<file path="config.mk">
export PLATFORM = ihp-sg13g2
export DESIGN_NAME = load_store
export DESIGN_NICKNAME = d
export VERILOG_FILES = /design/src/rtl/load_store.sv
export SDC_FILE = /design/constraint.sdc
export NUM_CORES = 1
export LEC_CHECK = 0
export BUFFER_PORTS_ARGS = -buffer_cell sg13g2_buf_2
export CAP_MARGIN = 20
export CORE_MARGIN = 20
export CORE_UTILIZATION = 30
export DETAILED_ROUTE_END_ITERATION = 8
export PLACE_DENSITY = 0.54
export SYNTH_ARGS = -nofsm -noshare
export SYNTH_HDL_FRONTEND = slang
export SYNTH_SLANG_ARGS = --single-unit
export TNS_END_PERCENT = 100
</file>
<file path="constraint.sdc">
create_clock -name clk -period 3.45 [get_ports clk]
set_clock_uncertainty 0.2 [all_clocks]
set_input_delay 0.1725 -clock clk [delete_from_list [all_inputs] [get_ports clk]]
set_output_delay 0.1725 -clock clk [all_outputs]
set_load 0.01 [all_outputs]
</file>
<file path="src/rtl/load_store.sv">
// load_store: RV32I load/store memory-access stage on a single whole-word RAM port.
// Define LSU_MISALIGN_TRAP_EN to trap misaligned accesses instead of truncating them.
module load_store #(
    parameter int unsigned READ_LATENCY = 1
) (
    input  logic        clk,
    input  logic        reset,
    input  logic        start_i,
    input  logic        store_i,
    input  logic [2:0]  funct3_i,
    input  logic [31:0] addr_i,
    input  logic [31:0] wdata_i,
    output logic        busy_o,
    output logic        done_o,
    output logic [31:0] rdata_o,
    output logic        err_o,
    output logic        we_o,
    output logic [31:0] addr_o,
    input  logic [31:0] data_i,
    output logic [31:0] data_o
);

    localparam int unsigned DW  = 32;
    localparam int unsigned F3W = 3;
    localparam int unsigned CW  = 2;

    localparam logic [F3W-1:0] F3_B  = 3'b000;
    localparam logic [F3W-1:0] F3_H  = 3'b001;
    localparam logic [F3W-1:0] F3_W  = 3'b010;
    localparam logic [F3W-1:0] F3_BU = 3'b100;
    localparam logic [F3W-1:0] F3_HU = 3'b101;

    typedef enum logic [2:0] {
        S_IDLE,
        S_RD,
        S_CAP,
        S_WR,
        S_DONE
    } state_t;

    state_t         state_q, state_d;
    logic [CW-1:0]  cnt_q, cnt_d;
    logic           store_q, store_d;
    logic [F3W-1:0] f3_q, f3_d;
    logic [1:0]     off_q, off_d;
    logic [DW-1:0]  wdata_q, wdata_d;
    logic           bad_q, bad_d;
    logic           busy_q, busy_d;
    logic           done_q, done_d;
    logic           err_q, err_d;
    logic           we_q, we_d;
    logic [DW-1:0]  rdata_q, rdata_d;
    logic [DW-1:0]  addr_q, addr_d;
    logic [DW-1:0]  data_q, data_d;

    logic           legal_c;
    logic           bad_c;
    logic [7:0]     lane_b_c;
    logic [15:0]    lane_h_c;
    logic [DW-1:0]  load_c;
    logic [DW-1:0]  merge_c;
`ifdef LSU_MISALIGN_TRAP_EN
    logic           misalign_c;
`endif

    // Classify the incoming request; only meaningful when start_i is sampled in IDLE.
    always_comb begin
        if (store_i) begin
            legal_c = funct3_i inside {F3_B, F3_H, F3_W};
        end else begin
            legal_c = funct3_i inside {F3_B, F3_H, F3_W, F3_BU, F3_HU};
        end
`ifdef LSU_MISALIGN_TRAP_EN
        misalign_c = ((funct3_i[1:0] == 2'b01) && addr_i[0]) ||
                     ((funct3_i[1:0] == 2'b10) && (addr_i[1:0] != 2'b00));
        bad_c = !legal_c || misalign_c;
`else
        bad_c = !legal_c;
`endif
    end

    // Lane extraction/extension for loads and lane merge for sub-word stores.
    // Halfwords look only at off_q[1], so untrapped misaligned offsets truncate.
    always_comb begin
        case (off_q)
            2'd1:    lane_b_c = data_i[15:8];
            2'd2:    lane_b_c = data_i[23:16];
            2'd3:    lane_b_c = data_i[31:24];
            default: lane_b_c = data_i[7:0];
        endcase
        lane_h_c = off_q[1] ? data_i[31:16] : data_i[15:0];

        case (f3_q)
            F3_B:    load_c = {{24{lane_b_c[7]}}, lane_b_c};
            F3_H:    load_c = {{16{lane_h_c[15]}}, lane_h_c};
            F3_BU:   load_c = {24'd0, lane_b_c};
            F3_HU:   load_c = {16'd0, lane_h_c};
            default: load_c = data_i;
        endcase

        merge_c = data_i;
        if (f3_q == F3_B) begin
            case (off_q)
                2'd1:    merge_c[15:8]  = wdata_q[7:0];
                2'd2:    merge_c[23:16] = wdata_q[7:0];
                2'd3:    merge_c[31:24] = wdata_q[7:0];
                default: merge_c[7:0]   = wdata_q[7:0];
            endcase
        end else if (off_q[1]) begin
            merge_c[31:16] = wdata_q[15:0];
        end else begin
            merge_c[15:0] = wdata_q[15:0];
        end
    end

    // Next-state and registered-output logic.
    always_comb begin
        state_d = state_q;
        cnt_d   = cnt_q;
        store_d = store_q;
        f3_d    = f3_q;
        off_d   = off_q;
        wdata_d = wdata_q;
        bad_d   = bad_q;
        rdata_d = rdata_q;
        addr_d  = addr_q;
        data_d  = data_q;

        case (state_q)
            S_IDLE: begin
                if (start_i) begin
                    store_d = store_i;
                    f3_d    = funct3_i;
                    off_d   = addr_i[1:0];
                    wdata_d = wdata_i;
                    bad_d   = bad_c;
                    cnt_d   = '0;
                    if (bad_c) begin
                        state_d = S_DONE;
                    end else if (store_i && (funct3_i == F3_W)) begin
                        addr_d  = {addr_i[31:2], 2'b00};
                        data_d  = wdata_i;
                        state_d = S_WR;
                    end else begin
                        addr_d  = {addr_i[31:2], 2'b00};
                        state_d = S_RD;
                    end
                end
            end
            S_RD: begin
                if (cnt_q == CW'(READ_LATENCY - 1)) begin
                    state_d = S_CAP;
                end else begin
                    cnt_d = cnt_q + CW'(1);
                end
            end
            S_CAP: begin
                if (store_q) begin
                    data_d  = merge_c;
                    state_d = S_WR;
                end else begin
                    rdata_d = load_c;
                    state_d = S_DONE;
                end
            end
            S_WR:    state_d = S_DONE;
            S_DONE:  state_d = S_IDLE;
            default: state_d = S_IDLE;
        endcase

        busy_d = (state_d != S_IDLE);
        done_d = (state_d == S_DONE);
        err_d  = (state_d == S_DONE) && bad_d;
        we_d   = (state_d == S_WR);
    end

    always_ff @(posedge clk or posedge reset) begin
        if (reset) begin
            state_q <= S_IDLE;
            cnt_q   <= '0;
            store_q <= 1'b0;
            f3_q    <= '0;
            off_q   <= '0;
            wdata_q <= '0;
            bad_q   <= 1'b0;
            busy_q  <= 1'b0;
            done_q  <= 1'b0;
            err_q   <= 1'b0;
            we_q    <= 1'b0;
            rdata_q <= '0;
            addr_q  <= '0;
            data_q  <= '0;
        end else begin
            state_q <= state_d;
            cnt_q   <= cnt_d;
            store_q <= store_d;
            f3_q    <= f3_d;
            off_q   <= off_d;
            wdata_q <= wdata_d;
            bad_q   <= bad_d;
            busy_q  <= busy_d;
            done_q  <= done_d;
            err_q   <= err_d;
            we_q    <= we_d;
            rdata_q <= rdata_d;
            addr_q  <= addr_d;
            data_q  <= data_d;
        end
    end

    assign busy_o  = busy_q;
    assign done_o  = done_q;
    assign err_o   = err_q;
    assign we_o    = we_q;
    assign rdata_o = rdata_q;
    assign addr_o  = addr_q;
    assign data_o  = data_q;

endmodule
</file>
==> metrics.txt, run 1 <==
outcome=finished with violations; total CTS buffers=49; gr ovfl total=0; main combinational cell family by area after synthesis=simple AND/OR/NAND/NOR gates; syn_area_per_cell=17.9 um^2; Initial Utilization=31.0%; multiplexer share of the synthesized area=10.7%; Critical Path RT=3.50 ns; GRT Total Usage=7.76%; clock sink total=125; max cap viols=0; Detail Route Antenna Nets=0; yosys warns=1; final wirelength=32.6 mm; CTS tree=built; Post-Place Setup Slack=1.51 ns; Top Ports=203; Fin. Hold Viols=0; DRT iter0 DRCs=260; register area=6120 um^2; Final HPWL DP=25.5 mm; vias post-DR=5,911; Longest Clk Path Bufs=3; multi-input logic area=4560 um^2; Worst Hold Class=reg -> reg; Worst Tran Pin Value=0.571 ns; clock slew at the register clock pins of the worst setup and hold paths=0.02 ns; most frequent cells in the layout=buf_2 (200), dfrbpq_1 (125), dlygate4sd3_1 (110); final worst-path cycle share=65.7%; post-synthesis compound-gate area fraction=13.0%; Pwr Density=440 nW/um^2; Die Wd=235 um; Final Setup Violations=0; startpoint types=flip-flop; Synth-to-Final Area Change=44.6%; Primary FF master, synth=dfrbpq_1; Filler Cell Count=2,182; failing checks=max-fanout violations; simple logic cell fraction of the synthesized area=16.3%; Worst Path Max Fanout=8; Hold Path Origin=data_o[23]; share of post-route cells with drive strength above 1=25.2%; CP arrival=2.32 ns; WS Path Type=reg -> reg; FF-to-FF Start=done_o; setup ws final=1.18 ns; Die Y=235 um; port bufs=200; global-route wire length before repair=47.7 mm; sequential share of the synthesized area=53.7%; Critical Path Start=done_o; Wirelength per Cell=32.0 um; crit end category=flip-flop; Clk Latency, worst-skew pair=0.37 ns; VDD IR max=0.00968 V; Ant. Diodes=0; XOR/XNOR Fraction of Synth Area=0%; Core Area=36,700 um^2; CTS resizes=0; cell area after synthesis=11,400 um^2; Post CTS Setup Buffer Count=0; initial antenna violation count=0; commonest non-fill, non-tap cell in the layout=buf_2; drt via density=5.80; Final Util=44.9%; # DRC=0; largest net degree at the start of global routing=17; Max Slew Vio Count=0; crit path time final=2.27 ns; unrepaired setup endpoints after global routing=no; post-synthesis cell count=638; number of synthesized register bits=125; CTS Root Cell=buf_8; leakage=1410 nW; post-route total power=0.00726 W; number of global-route vias before repair=6,444; Pre-antenna DRT Iters=4; synth unique cells=32; max-fanout violation count=1; Final TNS setup=0 ns; FMAX=0.441 GHz; # nets final=1,121; Slew HR=77.2%; Tapcells=0; Die ar.=55,200 um^2; row cnt=50; H-tree Lvls=5; GP Congestion=0.558
==> critical path, cell delays in order (launching register included) <==
cell,delay (ns)
dfrbpq_1,0.22
nand2b_2,0.17
nor2_1,0.25
nand2b_1,0.31
buf_1,0.19
buf_1,0.15
buf_1,0.16
nand2_1,0.07
o21ai_1,0.05
dlygate4sd3_1,0.38
==> metal layers <==
layer	wire (um)	part of all wire (%)	global-route usage, %	vias up
Metal1	-	-	-	3084
Metal5	0	0	0	-
Metal4	875	2.7	0.119	0
Metal3	14500	44	12.4	99
Metal2	17200	53	19.2	2728
==> what timing repair did <==
action,CTS,global route
hold buffers,110,0
hold endpoints to repair,125,0
endpoints found under the setup margin,0,0
==> stage by stage <==
step,cell area [um^2],instances,hold slack (ns)
2_1_floorplan,11400,639,0.0681
3_3_place_gp,13200,857,0.0776
3_5_place_dp,13200,857,0.0748
4_1_cts,16500,1019,0.0820
5_1_grt,16500,1019,0.0957
6_report,16500,1019,0.0797
==> Yosys cell counts, types with 5 or more instances <==
library cell | number | share of area, %
dfrbpq_1 | 125 | 54
o21ai_1 | 76 | 6.0
nor2b_1 | 13 | 1.0
nand3_1 | 45 | 3.6
or2_1 | 5 | 0.40
nand2b_1 | 6 | 0.48
buf_2 | 22 | 1.8
nand2_1 | 56 | 3.6
or3_1 | 12 | 1.3
a22oi_1 | 34 | 3.2
mux2_1 | 65 | 10
inv_1 | 25 | 1.2
buf_1 | 15 | 0.96
buf_4 | 11 | 1.4
a21o_1 | 8 | 0.89
nor2_1 | 49 | 3.1
nor3_1 | 17 | 1.4
a21oi_1 | 32 | 2.5
==> logic make-up after synthesis <==
group / after synthesis
DFF: 125
and+or+nand+nor: 216
AOI/OAI and AO/OA: 152
buffers and inverters: 78
muxes: 66
other: 1
==> sequential cells by signal, indices dropped and copies added (netlist names) <==
signal   flops
off_q        2
wdata_q     16
addr_o      30
busy_o       1
state_q      2
we_o         1
cnt_q        2
done_o       1
rdata_o     32
f3_q         3
store_q      1
data_o      32
err_o        1
bad_q        1
==> final timing paths <==
| path | slack (ns) | end | depth (start not counted) |
|---|---|---|---|
| max | 1.18 | rdata_o[6] | 9 |
| min | 0.08 | data_o[23] | 2 |
| max reg2reg | 1.18 | rdata_o[6] | 9 |
| min reg2reg | 0.08 | data_o[23] | 2 |
| max in group asynchronous | 1.79 | rdata_o[17] | 7 |
| min in group asynchronous | 0.38 | data_o[28] | 3 |
==> layout make-up <==
cell class,count,area share (%)
clock inverter,3,0.0991
timing repair buffer,380,25.0
clock buffer,49,9.13
multi-input combinational,434,27.7
tie,2,0.0881
sequential,125,37.2
inverter,26,0.892
==> where the power goes <==
group | internal [W] | switching (W)
clock | 0.00137 | 0.000555
combinational | 0.00104 | 0.00106
sequential | 0.00291 | 0.000306
No activity file was read; power rests on OpenSTA's default activity.
==> inputs of run 2 (changes only) <==
==> constraint.sdc (replaced) <==
create_clock -name clk -period 2.2 [get_ports clk]
set_clock_uncertainty 0.2 [all_clocks]
set_input_delay 0.11 -clock clk [delete_from_list [all_inputs] [get_ports clk]]
set_output_delay 0.11 -clock clk [all_outputs]
set_load 0.01 [all_outputs]
==> run 2 against run 1 <==
  * The flow still finishes with violations (max-fanout violations)
  * Critical path depth decreased by 2
  * First-iteration DRC count increased by 15%
  * Die area unchanged
  * Highest routed layer is now Metal5
  * Wire length increased by 2.8%
  * Clock power increased by 58%
  * Final area increased by 1.6%
==> metrics.txt, run 2 (synthesized netlist as in run 1, its figures left out) <==
outcome=finished with violations; failing checks=max-fanout violations; CTS tree=built; Hold EP=data_o[5]; largest net degree at the start of global routing=17; Final Setup Violations=0; Core Area=36,700 um^2; Slew HR=76.9%; Hold Path Origin=data_o[5]; Clk Latency, worst-skew pair=0.37 ns; crit end category=flip-flop; final wirelength=33.5 mm; number of global-route vias before repair=6,499; initial antenna violation count=0; FMAX=0.482 GHz; Final TNS setup=0 ns; post-route total power=0.0116 W; DRT iter0 DRCs=299; Detail Route Antenna Nets=0; WS Path Type=reg -> reg; unrepaired setup endpoints after global routing=no; final cell count without fillers=1,040; total CTS buffers=49; Pwr Density=690 nW/um^2; # DRC=0; gr ovfl total=0; row cnt=50; Final HPWL DP=25.7 mm; Max Slew Vio Count=0; register area=6120 um^2; Tapcells=0; CP arrival=2.12 ns; vias post-DR=6,094; setup ws final=0.127 ns; Filler Cell Count=2,168; share of post-route cells with drive strength above 1=25.5%; Ant. Diodes=0; drt via density=5.86; Critical Path RT=2.25 ns; # nets final=1,142; commonest non-fill, non-tap cell in the layout=buf_2; final worst-path cycle share=94.2%; most frequent cells in the layout=buf_2 (206), dfrbpq_1 (125), dlygate4sd3_1 (120); Longest Clk Path Bufs=3; FF-to-FF Start=f3_q[1]; global-route wire length before repair=48.6 mm; crit path time final=2.07 ns; Post-Place Setup Slack=0.481 ns; worst hold path depth=2; Die Wd=235 um; port bufs=200; WHS=0.0792 ns; CTS Root Cell=buf_8; Worst Path Max Fanout=8; GRT Total Usage=7.89%; startpoint types=flip-flop; H-tree Lvls=5; clock slew at the register clock pins of the worst setup and hold paths=0.03 ns; Initial Utilization=31.0%; multi-input logic area=4560 um^2; clock sink total=125; max cap viols=0; Worst Tran Pin Value=0.578 ns; Wirelength per Cell=32.2 um; Die ar.=55,200 um^2; max-fanout violation count=1; placed insts=867; GP Congestion=0.551; R2R setup slack=0.13 ns; VDD IR max=0.0118 V; leakage=1390 nW; Worst R2R End=data_o[22]; Top Ports=203; Fin. Hold Viols=0; Worst Hold Class=reg -> reg; Synth-to-Final Area Change=46.9%; Die Y=235 um; R2R cell count=7; Pre-antenna DRT Iters=4
-- run 2: report_power, final --
group | switching, W | internal (W)
Sequential | 0.000474 | 0.00457
Combinational | 0.00170 | 0.00176
Clock | 0.000887 | 0.00216
Total | 0.00307 | 0.00849
-- run 2: how the worst max path moves through the flow --
stage	start	end	depth (start not counted)
after floorplan	reset	addr_o[10]	1
after global placement	done_o	data_o[22]	7
after detailed placement	done_o	data_o[19]	7
after CTS	done_o	data_o[22]	8
after global routing	done_o	data_o[22]	8
final	f3_q[1]	data_o[22]	7
-- run 2: metal layers --
layer	GRT usage, %	wire length [um]
Metal5	0	7
Metal4	0	909
Metal3	12.7	14800
Metal2	19.7	17700
-- run 2: area by class of cell --
class / instances / share of cell area (%)
multi-input cells: 434 / 27.2
flip-flops and latches: 125 / 36.6
tie cells: 2 / 0.0867
repair buffers: 401 / 26.1
clock buffers: 49 / 8.98
clock inverters: 3 / 0.0975
inverters: 26 / 0.889
-- run 2: what timing repair did --
action / in CTS / in global routing
setup buffers: 0 / 1
setup endpoints to repair: 0 / 6
hold endpoints to repair: 137 / 0
gates resized for setup: 0 / 2
hold buffers: 120 / 0
-- run 2: through the flow --
step	cell area (um^2)	utilization, %
4_1_cts	16700	45.5
3_3_place_gp	13200	36.1
3_5_place_dp	13200	36.1
2_1_floorplan	11400	-
5_1_grt	16700	45.6
6_report	16700	45.6
-- run 2: critical path: stages (launching register included) --
cell and delay, ns:
dfrbpq_1 0.20, buf_1 0.12, or2_1 0.13, o21ai_1 0.47
mux2_1 0.27, nor2_1 0.07, o21ai_1 0.09, dlygate4sd3_1 0.40
==> inputs of run 3 (changes only) <==
--- a/config.mk
+++ b/config.mk
@@ -7,10 +7,12 @@
 export LEC_CHECK = 0
 export BUFFER_PORTS_ARGS = -buffer_cell sg13g2_buf_2
 export CAP_MARGIN = 20
+export CELL_PAD_IN_SITES_DETAIL_PLACEMENT = 0
+export CELL_PAD_IN_SITES_GLOBAL_PLACEMENT = 1
 export CORE_MARGIN = 20
 export CORE_UTILIZATION = 30
 export DETAILED_ROUTE_END_ITERATION = 8
-export PLACE_DENSITY = 0.54
+export PLACE_DENSITY = 0.65
 export SYNTH_ARGS = -nofsm -noshare
 export SYNTH_HDL_FRONTEND = slang
 export SYNTH_SLANG_ARGS = --single-unit
==> run 3 against run 2 <==
  * The flow still finishes with violations (max-fanout violations)
  * Via count decreased by 1.7%
  * Sequential cell count is the same
  * Wire length up 0.13%
  * Power grew 0.18%
  * Setup slack better by 0.027 ns
  * Core utilization is 0.099 points higher
  * Critical path depth increased by 1
  * Highest routed layer unchanged
  * Combinational power hardly changed
  * Maximum frequency is 1.3% higher
  * Clock power about the same
  * Cell count grew 0.29%
==> metrics.txt, run 3 (synthesized netlist as in run 1, its figures left out) <==
Worst Path Max Fanout=8; Slew HR=79.1%; H-tree Lvls=5; max-fanout violation count=1; final cell count without fillers=1,043; final wirelength=33.5 mm; Worst R2R End=rdata_o[4]; delay of the slowest critical-path stage=0.37 ns; R2R cell count=8; largest net degree at the start of global routing=17; Synth-to-Final Area Change=47.2%; Longest Clk Path Bufs=3; wire length on Metal2=17.9 mm; FF-to-FF Start=done_o; Metal4 wire len=620 um; VDD IR max=0.0490 V; global-route wire length before repair=49.0 mm; clock sink total=125; final worst-path cycle share=93.0%; DRT iter0 DRCs=281; CP arrival=2.09 ns; Final Setup Violations=0; register area=6120 um^2; global routing usage on Metal3=12.8%; total CTS buffers=49; Finished Cell Area=16,800 um^2; Final HPWL DP=26.0 mm; number of global-route vias before repair=6,541; port bufs=200; CP Cell Sequence=nand2b_2 -> or2_1 -> nor2_2 -> buf_1 -> buf_1 -> o21ai_1 -> o21ai_1 -> dlygate4sd3_1; Filler Cell Count=2,208; unrepaired setup endpoints after global routing=no; Pre-antenna DRT Iters=4; Critical Path RT=2.24 ns; GRT Max-Usage Layer=Metal2; CTS Root Cell=buf_8; Worst Tran Pin Value=0.523 ns; Worst Hold Class=reg -> reg; Metal4 Usage GRT=0%; placed insts=864; outcome=finished with violations; gr ovfl total=0; share of post-route cells with drive strength above 1=25.3%; Fin. Hold Viols=0; Hold EP=data_o[3]; setup ws final=0.154 ns; max cap viols=0; Largest delay share family, worst path=buffers and inverters; commonest non-fill, non-tap cell in the layout=buf_2; Top Ports=203; Tapcells=0; Die Wd=235 um; Hold Path Origin=data_o[3]; leakage=1380 nW; Die ar.=55,200 um^2; GP Congestion=0.563; Detail Route Antenna Nets=0; Metal2 usage=19.8%; Clk Latency, worst-skew pair=0.36 ns; failing checks=max-fanout violations; worst hold path depth=2; Final Util=45.7%; Final TNS setup=0 ns; Post-Place Setup Slack=0.464 ns; CTS tree=built; FMAX=0.489 GHz; initial antenna violation count=0; # DRC=0; drt via density=5.75; Die Y=235 um; Pwr Density=690 nW/um^2; clock slew at the register clock pins of the worst setup and hold paths=0.02 ns; Max Slew Vio Count=0; Metal3 wire length=15.0 mm; Initial Utilization=31.0%; multi-input logic area=4560 um^2; WS Path Type=reg -> reg; crit path time final=2.05 ns; # nets final=1,145; Wirelength per Cell=32.2 um; Worst Path Buf+Inv=3; most frequent cells in the layout=buf_2 (206), dfrbpq_1 (125), dlygate4sd3_1 (122); Ant. Diodes=0; GRT Total Usage=7.95%; R2R setup slack=0.15 ns; vias post-DR=5,993; startpoint types=flip-flop; crit end category=flip-flop; Slowest cell on crit path=dlygate4sd3_1; row cnt=50; placed inst area=13,200 um^2; Core Area=36,700 um^2
## run 3: cell types whose count changed in the layout (fill, tap and decap cells not counted), sizes merged
cell	previous run	this run
dlygate4sd3	120	122
buf	330	331
## run 3: worst max path at each step
stage                     startpoint     endpoint  depth (start not counted)
final                         done_o   rdata_o[4]                          8
after floorplan                reset   addr_o[10]                          1
after global placement    state_q[1]   addr_o[22]                          4
after detailed placement      done_o  rdata_o[27]                          6
after global routing          done_o   rdata_o[4]                          8
after CTS                     done_o   rdata_o[4]                          8
## run 3: cell type report
cell class / instances / area share [%]
clock inverters: 3 / 0.0973
inverters: 26 / 0.887
flip-flops and latches: 125 / 36.5
repair buffers: 404 / 26.3
tie cells: 2 / 0.0865
clock buffers: 49 / 8.97
multi-input cells: 434 / 27.2
## run 3: repair_timing
item | in CTS | in global routing
hold buffers | 122 | 0
gates resized for setup | 0 | 1
hold endpoints to repair | 126 | 0
setup endpoints to repair | 0 | 3
setup buffers | 0 | 5
## run 3: worst min-delay path, cell delays in order (launching register included)
cell and delay, ns:
dfrbpq_1 0.17, nand2_1 0.04, o21ai_1 0.04
## run 3: where the power goes
part	internal (W)	switching [W]	total, W
Sequential	0.00457	0.000488	0.00506
Combinational	0.00179	0.00170	0.00349
Clock	0.00215	0.000876	0.00303
Total	0.00851	0.00307	0.0116
## run 3: stage by stage
stage / hold slack (ns) / power [W]
after detailed placement: 0.0775 / 0.00823
after floorplan: 0.00557 / 0.00694
after global routing: 0.0727 / 0.0122
after global placement: 0.0750 / 0.00821
final: 0.0805 / 0.0116
after CTS: 0.0604 / 0.0116
## run 3: routing by layer
metal   up-vias  part of all wire, %
Metal2     2792                   53
Metal3       73                   45
Metal1     3124                    -
Metal4        4                  1.8
Metal5        -                0.021
